[config.mk]
export PLATFORM = asap7
export DESIGN_NAME = seq_mult_8
export DESIGN_NICKNAME = d
export VERILOG_FILES = /design/src/rtl/seq_mult_8.sv
export SDC_FILE = /design/constraint.sdc
export NUM_CORES = 1
export LEC_CHECK = 0
export BUFFER_PORTS_ARGS = -buffer_cell BUFx2_ASAP7_75t_R
export CAP_MARGIN = 25
export CORE_AREA = 1 1 6.9 11.3
export CORNER = TC
export CTS_CLUSTER_DIAMETER = 10
export DETAILED_ROUTE_END_ITERATION = 10
export DIE_AREA = 0 0 7.9 12.3
export PLACE_DENSITY = 0.93
export SETUP_SLACK_MARGIN = 30.0
export SKIP_CTS_REPAIR_TIMING = 1
export SLEW_MARGIN = 10
export SYNTH_ARGS = -nofsm -noshare
export SYNTH_HDL_FRONTEND = slang
export SYNTH_SLANG_ARGS = --single-unit
[constraint.sdc]
# times in ps, capacitances in fF
create_clock -name clk -period 617 [get_ports clk]
set_clock_uncertainty 20 [all_clocks]
set_input_delay 123.4 -clock clk [delete_from_list [all_inputs] [get_ports clk]]
set_output_delay 123.4 -clock clk [all_outputs]
set_load 1 [all_outputs]
[src/rtl/seq_mult_8.sv]
// Sequential unsigned shift-add multiplier: W-bit x W-bit -> 2W-bit product.
// One partial-product add and one right shift per clock; W iterations per
// multiply. The product register only updates on completion or reset, so the
// downstream result mux never sees a partial value.
module seq_mult_8 #(
    parameter int unsigned W = 8
) (
    input  logic           clk,
    input  logic           rst,
    input  logic           start,
    input  logic [W-1:0]   a,
    input  logic [W-1:0]   b,
    output logic           busy,
    output logic           done,
    output logic [2*W-1:0] product
);

    localparam int unsigned CntW = (W > 1) ? $clog2(W) : 1;
    localparam logic [CntW-1:0] LastCnt = CntW'(W - 1);

    typedef enum logic [1:0] {
        StIdle,
        StRun,
        StDone
    } state_e;

    state_e          state_q, state_d;
    logic [W-1:0]    mcand_q, mcand_d;
    logic [2*W-1:0]  acc_q, acc_d;
    logic [CntW-1:0] count_q, count_d;
    logic [2*W-1:0]  product_q, product_d;

    logic [W-1:0]    addend;
    logic [W:0]      sum;
    logic [2*W-1:0]  shifted;

    // One iteration of the datapath: conditional add into the upper half with the
    // carry kept, then shift right so the carry lands in the MSB.
    always_comb begin
        addend  = acc_q[0] ? mcand_q : '0;
        sum     = {1'b0, acc_q[2*W-1:W]} + {1'b0, addend};
        shifted = {sum, acc_q[W-1:1]};
    end

    // Next-state logic: accept start only in idle, iterate in run, pulse done.
    always_comb begin
        state_d   = state_q;
        mcand_d   = mcand_q;
        acc_d     = acc_q;
        count_d   = count_q;
        product_d = product_q;

        unique case (state_q)
            StIdle: begin
                if (start) begin
                    mcand_d = a;
                    acc_d   = {{W{1'b0}}, b};
                    count_d = '0;
                    state_d = StRun;
                end
            end
            StRun: begin
                acc_d   = shifted;
                count_d = count_q + 1'b1;
                if (count_q == LastCnt) begin
                    product_d = shifted;
                    state_d   = StDone;
                end
            end
            StDone: begin
                state_d = StIdle;
            end
            default: begin
                state_d = StIdle;
            end
        endcase
    end

    // State registers with synchronous active-high reset; reset aborts any operation.
    always_ff @(posedge clk) begin
        if (rst) begin
            state_q   <= StIdle;
            mcand_q   <= '0;
            acc_q     <= '0;
            count_q   <= '0;
            product_q <= '0;
        end else begin
            state_q   <= state_d;
            mcand_q   <= mcand_d;
            acc_q     <= acc_d;
            count_q   <= count_d;
            product_q <= product_d;
        end
    end

    // Outputs decode straight from registered state, so no input-to-output path.
    always_comb begin
        busy    = (state_q == StRun);
        done    = (state_q == StDone);
        product = product_q;
    end

endmodule

==> flow_summary.ini, run 1 <==
[timing]
grt_setup_unrepaired = false
timing.fmax_mhz = 2460
timing.final.crit_period_ps = 406
final.period_utilization = 0.658
drv_slew = 0
worst_pin_slew_ps = 170
slew_headroom = 0.470
hold_viol = 0
report.final.setup_viol = 0
finalSetupTns_ps = 0

[pwr]
power.ir.vdd_worst_v = 0.00284
static-leakage-power_nw = 35.9
powerDensity_mw_per_mm2 = 4290
power.total_mw = 0.171

[layout]
final_cell_count_no_fill = 366
layout_commonest_cell = DFFHQNx1_ASAP7_75t_R
nNetsFinal = 311
final.fill_count = 306
synthToLayoutAreaGrowth_pct = 12.8
most-common-layout-cells = DFFHQNx1_ASAP7_75t_R (45), BUFx2_ASAP7_75t_R (41), NAND2x1_ASAP7_75t_R (31), INVx1_ASAP7_75t_R (27), OA211x2_ASAP7_75t_R (27)
drive_above_1_share = 0.432
multi_input_comb_area_um2 = 19.6
area.sequential_um2 = 13.1
antenna-diode-count = 0

[setup_path]
cp_max_fo = 18
worst_ep_required_time_ps = 474
timing_worst_setup_path_type = reg -> out
worst-endpoint-arrival_ps = 263
reg2regPathDepth = 9
critical_path.reg2reg.endpoint = acc_q[15]
ff2ff_setup_slack_ps = 228
endpoint_kind = output pin
source_of_the_worst_register_to_register_timing_path = acc_q[8]
startpoint_type = register

[clocking]
cts_buffer_depth = 2
clkLatencyLatePin_ps = 56
htreeDepth = 2
post_cts_clock_slew_at_the_launch_and_capture_registers_of_the_worst_setup_and_hold_paths_ps = 42
cts_made_buffers = 5
cts_root_buffer = BUFx2_ASAP7_75t_R
clock_sinks = 45
tritoncts = done

[die]
die_height_um = 12.3
fp.dieArea_um2 = 97.2
fp-row-count = 37
coreArea_um2 = 58.3
initial_utilization = 0.607
design.portCount = 37
fp.dieW_um = 7.90

[global_route]
pin_count_of_the_biggest_net_entering_global_routing = 30
globalRouteOverflowTotal = 0
first_global_vias = 2366
global_route_wire_length_before_repair_mm = 1.06
grt.total_usage = 0.0865

[routing]
drt-total-wl_um = 636
avgViaCountPerCell = 6.55
drc = 0
dr_total_vias = 2396
dr.first_iter.drc_count = 73
avgRoutedWirePerCell_um = 1.74
ant_nets = 0
detailedRoute.firstPassIterationCount = 3

[job]
max_cap_viols = 0

[min_path]
hold-path-cell-count = 1
holdCritStartpoint = acc_q[2]
worstHoldPathType = reg -> reg
timing.hold.worst_endpoint = acc_q[2]

[placed_design]
dpl.hpwl_um = 481
number_of_buffers_inserted_by_port_buffering = 36
place_congestion = 0.519
placed_cells_incl_taps = 358

[synthesis]
yosys.cell_types.count = 39
synth_compound_gate_area_share = 0.250
main_combinational_cell_family_by_area_after_synthesis = compound AO/OA/AOI/OAI gates
syn_area_per_cell_um2 = 0.135
adder_cell_area_share_of_the_yosys_netlist = 0.0169
synth_seq_area_share = 0.371
mappedNetlistArea_um2 = 35.4
synth_seq_cells = 45
synthSimpleGateAreaFrac = 0.230
syn_nets = 282
post_synth_xor_area_fraction = 0.0569
synth-warning-count = 1
synthesis.instances = 262

[status]
run_status = completed
## cell type report
| class | instances | share of cell area |
|---|---|---|
| Multi-Input combinational cell | 173 | 0.491 |
| Sequential cell | 45 | 0.329 |
| Timing Repair Buffer | 37 | 0.0680 |
| Tap cell | 74 | 0.0541 |
| Inverter | 29 | 0.0329 |
| Clock buffer | 7 | 0.0230 |
| Clock inverter | 1 | 0.00183 |
## worst max-delay path, stage by stage (launching register included)
cell and delay (ps):
DFFHQNx1_ASAP7_75t_R 77, INVx2_ASAP7_75t_R 23, NAND2x2_ASAP7_75t_R 46, INVx3_ASAP7_75t_R 28, BUFx2_ASAP7_75t_R 28
## per-stage QoR
stage	utilization	worst slack, ps	hold WS [ps]	area (um2)
finish	0.685	211	42.1	39.9
global route	0.685	200	44.8	39.9
CTS	0.685	214	43.0	39.9
detailed placement	0.668	238	43.8	38.9
global placement	0.668	243	43.6	38.9
floorplan	-	220	38.8	35.4
## registers in the layout, summed over array words and instances, names as in the netlist
name	count
product	16
state_q	2
acc_q	16
mcand_q	8
count_q	3
## how the worst max path moves through the flow
stage | start | end | slack (ps) | depth (start not counted)
after detailed placement | mcand_q[0] | acc_q[15] | 238 | 9
after CTS | state_q[0] | busy | 214 | 4
after global routing | state_q[0] | busy | 200 | 4
final | state_q[0] | busy | 211 | 4
after global placement | mcand_q[0] | acc_q[15] | 243 | 9
after floorplan | acc_q[0] | acc_q[15] | 220 | 11
## Yosys cell counts (all sizes together)
library cell,count,area (um2)
NAND2,33,3.00
AND4,1,0.102
OA21,10,1.02
XNOR2,10,1.68
AO21,5,0.437
AND2,15,1.31
NOR2,11,1.14
FA,1,0.204
BUF,15,1.34
AOI21,3,0.350
XOR2,2,0.335
AOI211,8,1.40
AND3,2,0.175
AO32,5,0.598
OAI22,6,0.875
OR3,13,1.14
OA211,27,3.15
AND5,1,0.117
AOI22,1,0.146
AO31,1,0.233
AO211,1,0.233
INV,29,1.31
DFFHQN,45,13.1
MAJ,3,0.394
AO221,2,0.292
OAI21,1,0.117
OR2,10,1.05
OR4,1,0.102
## where the power goes
| group | leakage, nW | switching [mW] | internal, mW |
|---|---|---|---|
| clock network | 1.27 | 0.0287 | 0.0279 |
| registers | 9.99 | 0.00441 | 0.0892 |
| logic | 24.7 | 0.0114 | 0.00957 |
| total | 35.9 | 0.0445 | 0.127 |
## kinds of logic (layout without fill, tap and decap cells)
kind of cell,Yosys count,after routing
compound gates,70,70
xor+xnor,12,12
fa+ha+maj,4,4
buf+inv,44,74
flops,45,45
simple gates,87,87
## metal layers
metal  track usage  vias up  wire length (um)
M1               -      941                 -
M2           0.167     1299               201
M3           0.194      124               362
M4          0.0222       32                45
M5          0.0339        0                27
M6               0        0                 0
M7               0        -                 0
Note: power is estimated with default switching activity, not from simulation.
==> run 2, diff against run 1 <==
Settings changed: CORE_AREA 1 1 6.9 11.3 to 1 1 7.1 11.7, DIE_AREA 0 0 7.9 12.3 to 0 0 8.1 12.7, PLACE_DENSITY 0.93 to 0.88.
Clock period 617 ps to 390 ps, I/O delays scaled along.
==> run 2 against run 1 <==
  * Clock-buffer cell count decreased by 1
  * Critical path type is now reg -> reg
  * Non-clock buffer count up 7
  * Largest cell class unchanged
  * Clock power rose by 15%
==> flow_summary.ini, run 2 (same netlist as run 1, synthesis figures left out) <==
[setup_path]
cp_max_fo = 4
critPathSlowestCell = DFFHQNx1_ASAP7_75t_R
critical_path.cell_chain = BUFx3 -> OR2x2 -> FAx1 -> INVx1 -> AO21x1 -> AO221x1 -> AO211x2 -> AO21x1 -> AO221x1 -> OAI22x1
timing_worst_setup_path_type = reg -> reg
critical-path-top-delay-family = compound AO/OA/AOI/OAI gates
worst-endpoint-arrival_ps = 386
bufs_and_invs_on_worst_path = 2
startpoint_type = register
endpoint_kind = register
worst_ep_required_time_ps = 415
critical_path.max_stage_delay_ps = 61

[clocking]
htreeDepth = 2
clock_sinks = 45
post_cts_clock_slew_at_the_launch_and_capture_registers_of_the_worst_setup_and_hold_paths_ps = 44
cts_buffer_depth = 2
clkLatencyLatePin_ps = 58
tritoncts = done
cts_root_buffer = BUFx2_ASAP7_75t_R
cts_made_buffers = 5

[routing]
dr.first_iter.drc_count = 65
detailedRoute.firstPassIterationCount = 4
drc = 0
avgRoutedWirePerCell_um = 1.76
drt-total-wl_um = 662
dr_total_vias = 2390
ant_nets = 0
avgViaCountPerCell = 6.34

[global_route]
first_global_vias = 2398
grt.total_usage = 0.0818
globalRouteOverflowTotal = 0
global_route_wire_length_before_repair_mm = 1.08
pin_count_of_the_biggest_net_entering_global_routing = 30

[die]
fp.dieW_um = 8.10
design.portCount = 37
coreArea_um2 = 63.7
initial_utilization = 0.555
fp.dieArea_um2 = 103
die_height_um = 12.7
fp-row-count = 39

[layout]
layout_commonest_cell = DFFHQNx1_ASAP7_75t_R
drive_above_1_share = 0.445
most-common-layout-cells = DFFHQNx1_ASAP7_75t_R (45), BUFx2_ASAP7_75t_R (42), NAND2x1_ASAP7_75t_R (31), INVx1_ASAP7_75t_R (27), OA211x2_ASAP7_75t_R (27)
synthToLayoutAreaGrowth_pct = 13.9
fin_area_um2 = 40.3
antenna-diode-count = 0
fin_util = 0.633
area.sequential_um2 = 13.1
multi_input_comb_area_um2 = 19.7
final.fill_count = 338
nNetsFinal = 318

[pwr]
power.total_mw = 0.249
static-leakage-power_nw = 36.5
powerDensity_mw_per_mm2 = 6170
power.ir.vdd_worst_v = 0.00165

[timing]
final.period_utilization = 0.925
timing.final.crit_period_ps = 361
timing.fmax_mhz = 2770
final_critical_path_setup_slack_ps = 29.4
slew_headroom = 0.436
drv_slew = 0
hold_viol = 0
report.final.setup_viol = 0
worst_pin_slew_ps = 181
grt_setup_unrepaired = true

[placed_design]
place_congestion = 0.525
dpl_worst_slack_ps = 23.7
placement_stage_cell_area_um2 = 39.5
number_of_buffers_inserted_by_port_buffering = 36
dpl.hpwl_um = 505

[status]
run_status = completed

[job]
max_cap_viols = 0

[min_path]
worstHoldPathType = in -> reg
run 2: cell count changes in the layout (fill, tap and decap cells not counted):
| cell | change |
|---|---|
| BUFx3_ASAP7_75t_R | +7 |
| AND2x2_ASAP7_75t_R | -1 |
| AND2x4_ASAP7_75t_R | +1 |
| BUFx2_ASAP7_75t_R | +1 |
| BUFx24_ASAP7_75t_R | -1 |
| BUFx4f_ASAP7_75t_R | -1 |
| INVx5_ASAP7_75t_R | +1 |
run 2: path summary, 6_finish.rpt:
kind | startpoint | to | slack, ps | depth (start not counted)
hold / removal | a[7] | mcand_q[7] | 24 | 2
setup / recovery | acc_q[0] | acc_q[15] | 29 | 10
setup reg to reg | acc_q[0] | acc_q[15] | 29 | 10
hold reg to reg | acc_q[15] | acc_q[15] | 43 | 1
run 2: worst reg2reg max path, stage delays in order (launching register included):
cell,delay (ps)
DFFHQNx1_ASAP7_75t_R,61
BUFx3_ASAP7_75t_R,24
OR2x2_ASAP7_75t_R,25
FAx1_ASAP7_75t_R,27
INVx1_ASAP7_75t_R,25
AO21x1_ASAP7_75t_R,25
AO221x1_ASAP7_75t_R,39
AO211x2_ASAP7_75t_R,28
AO21x1_ASAP7_75t_R,26
AO221x1_ASAP7_75t_R,35
OAI22x1_ASAP7_75t_R,15
run 2: layout make-up:
type                       instances  area share
multi-input combinational        173       0.488
sequential                        45       0.326
timing repair buffer              44      0.0825
tap                               78      0.0564
inverter                          29      0.0326
clock buffer                       6      0.0109
clock inverter                     2     0.00434
run 2: per-stage QoR:
step | cells | TNS (ps) | hold slack, ps
2_1_floorplan | 262 | -5.90 | 38.8
3_3_place_gp | 367 | 0 | 42.5
3_5_place_dp | 367 | 0 | 43.5
4_1_cts | 375 | 0 | 23.7
5_1_grt | 377 | 0 | 20.1
6_report | 377 | 0 | 24.4
run 2: layer usage:
layer | vias to the layer above | GRT usage | routed length [um]
M1 | 954 | - | -
M2 | 1320 | 0.139 | 209
M3 | 84 | 0.196 | 388
M4 | 32 | 0.0227 | 33
M5 | 0 | 0.0363 | 30
M6 | 0 | 0 | 0
M7 | - | 0 | 0
run 2: where the power goes:
part	internal, mW	total, mW	switching (mW)
Clock	0.0184	0.0652	0.0468
Combinational	0.0166	0.0359	0.0192
Sequential	0.141	0.147	0.00634
Total	0.176	0.249	0.0724
==> run 3, diff against run 2 <==
Settings changed: ABC_AREA set to 1, CORE_AREA 1 1 7.1 11.7 to 1 1 7.2 12, DIE_AREA 0 0 8.1 12.7 to 0 0 8.2 13.
==> run 3 against run 2 <==
  * Register-to-register slack better by 14 ps
  * Non-clock buffer count down 3
  * Global-route usage down 0.77 points
  * Setup slack better by 14 ps
  * Routed wire length down 11%
  * Critical endpoint is now acc_q[11]
  * Design area up 5.7%
  * Critical path type unchanged
  * Via count up 0.50%
==> flow_summary.ini, run 3 <==
[synthesis]
synthTopCellsByCount = DFFHQNx1_ASAP7_75t_R (45), INVx1_ASAP7_75t_R (45), AO21x1_ASAP7_75t_R (38), AOI21x1_ASAP7_75t_R (25)
synth-warning-count = 1
yosys.cell_types.count = 28
synth_seq_area_share = 0.352
synth_top_area_frac = 0.352
syn_area_per_cell_um2 = 0.124
synthesis.instances = 302
yosys.area.top_type = DFFHQNx1_ASAP7_75t_R
synth_seq_cells = 45
synthTopCellsByArea = DFFHQNx1_ASAP7_75t_R (35%), AO21x1_ASAP7_75t_R (8.9%), AOI21x1_ASAP7_75t_R (7.8%)
synth_async_sr_flop_share = 0
syn_nets = 322
mappedNetlistArea_um2 = 37.3
ys_flop_type = DFFHQNx1_ASAP7_75t_R

[clocking]
htreeDepth = 2
clock_sinks = 45
clkLatencyLatePin_ps = 59
cts_root_buffer = BUFx4_ASAP7_75t_R
cts_buffer_depth = 2
cts_made_buffers = 5
tritoncts = done
post_cts_clock_slew_at_the_launch_and_capture_registers_of_the_worst_setup_and_hold_paths_ps = 29

[die]
coreArea_um2 = 66.5
design.portCount = 37
fp-row-count = 40
die_height_um = 13
initial_utilization = 0.561
fp.dieW_um = 8.20
fp.dieArea_um2 = 107

[setup_path]
worst-endpoint-arrival_ps = 371
critical-path-top-delay-family = simple AND/OR/NAND/NOR gates
reg2regPathDepth = 8
endpoint_kind = register
ff2ff_setup_slack_ps = 44
crit_top_cell = NAND2x1_ASAP7_75t_R
critical_path.cell_chain = NOR2x1 -> NAND2x2 -> FAx1 -> NAND3x1 -> NAND2x1 -> XOR2x2 -> NAND2x1 -> AOI21x1
bufs_and_invs_on_worst_path = 0
startpoint_type = register
critical_path.reg2reg.endpoint = acc_q[11]
source_of_the_worst_register_to_register_timing_path = acc_q[0]
cp_max_fo = 4
critPathSlowestCell = DFFHQNx1_ASAP7_75t_R
worst_ep_required_time_ps = 415
timing_worst_setup_path_type = reg -> reg
critical_path.max_stage_delay_ps = 93

[timing]
hold_viol = 0
timing.final.crit_period_ps = 346
timing.fmax_mhz = 2890
grt_setup_unrepaired = false
drv_slew = 0
final_critical_path_setup_slack_ps = 43.8
final.period_utilization = 0.888
finalSetupTns_ps = 0
worst_pin_slew_ps = 113
fin_hold_ws_ps = 31.5
report.final.setup_viol = 0
slew_headroom = 0.645

[min_path]
timing.hold.worst_endpoint = product[4]
hold-path-cell-count = 1
worstHoldPathType = reg -> reg
holdCritStartpoint = product[4]

[routing]
avgRoutedWirePerCell_um = 1.40
drc = 0
ant_nets = 0
dr.first_iter.drc_count = 35
avgViaCountPerCell = 5.75
dr_total_vias = 2402
drt-total-wl_um = 587
detailedRoute.firstPassIterationCount = 2

[placed_design]
placement_stage_cell_area_um2 = 41.4
place_congestion = 0.501
dpl_worst_slack_ps = 47.4
number_of_buffers_inserted_by_port_buffering = 36
dpl.hpwl_um = 489

[global_route]
grtUsagem3 = 0.179
global_route_wire_length_before_repair_mm = 1.01
groute.layer.m4.usage = 0.0238
globalRouteOverflowTotal = 0
grt_busiest_layer = M3
first_global_vias = 2472
grt.total_usage = 0.0740
pin_count_of_the_biggest_net_entering_global_routing = 29
gr_util_m2 = 0.123

[pwr]
power.ir.vdd_worst_v = 0.00291
power.total_mw = 0.290
powerDensity_mw_per_mm2 = 6800
static-leakage-power_nw = 38.1

[layout]
nNetsFinal = 357
antenna-diode-count = 0
most-common-layout-cells = INVx1_ASAP7_75t_R (45), DFFHQNx1_ASAP7_75t_R (45), AO21x1_ASAP7_75t_R (38), BUFx2_ASAP7_75t_R (36), AOI21x1_ASAP7_75t_R (25)
synthToLayoutAreaGrowth_pct = 14.2
fin_area_um2 = 42.6
drive_above_1_share = 0.320
final.fill_count = 370

[job]
max_cap_viols = 0

[status]
run_status = completed
==> run 3: cells by family after synthesis <==
| group | share of synthesized area |
|---|---|
| AOI/OAI and AO/OA | 0.291 |
| adders and majority gates | 0.00547 |
| DFF | 0.352 |
| xor gates and xnor gates | 0.0391 |
| buffers and inverters | 0.100 |
| and+or+nand+nor | 0.213 |
==> run 3: metrics by stage <==
stage / util / instances
6_report: 0.641 / 418
5_1_grt: 0.641 / 418
4_1_cts: 0.641 / 418
3_5_place_dp: 0.623 / 410
3_3_place_gp: 0.623 / 410
2_1_floorplan: - / 302
==> run 3: worst max-delay path by stage <==
stage,end,slack (ps),cells past startpoint,startpoint
6_report,acc_q[11],44,8,acc_q[0]
5_1_grt,acc_q[11],35,8,acc_q[0]
4_1_cts,acc_q[11],45,8,acc_q[0]
3_5_place_dp,acc_q[11],47,8,acc_q[0]
3_3_place_gp,acc_q[11],55,8,acc_q[0]
2_1_floorplan,acc_q[11],70,10,acc_q[0]
==> run 3: final cells by class <==
class | count | area [um2] | area share
Clock inverter | 2 | 0.233 | 0.00548
Multi-Input combinational cell | 193 | 20.4 | 0.480
Timing Repair Buffer | 41 | 3.12 | 0.0732
Inverter | 51 | 2.41 | 0.0565
Tap cell | 80 | 2.33 | 0.0548
Clock buffer | 6 | 0.948 | 0.0222
Sequential cell | 45 | 13.1 | 0.308
==> run 3: where the power goes <==
group          total, mW  internal (mW)  leakage, nW  switching, mW
registers          0.147          0.142         9.97        0.00534
clock network      0.102         0.0525         1.62         0.0499
logic             0.0404         0.0187         26.5         0.0216
==> run 3: per-layer routing <==
layer	routed length, um	vias to the layer above
M4	40	25
M3	336	105
M7	0	-
M6	0	0
M2	186	1229
M1	-	1043
M5	23	0
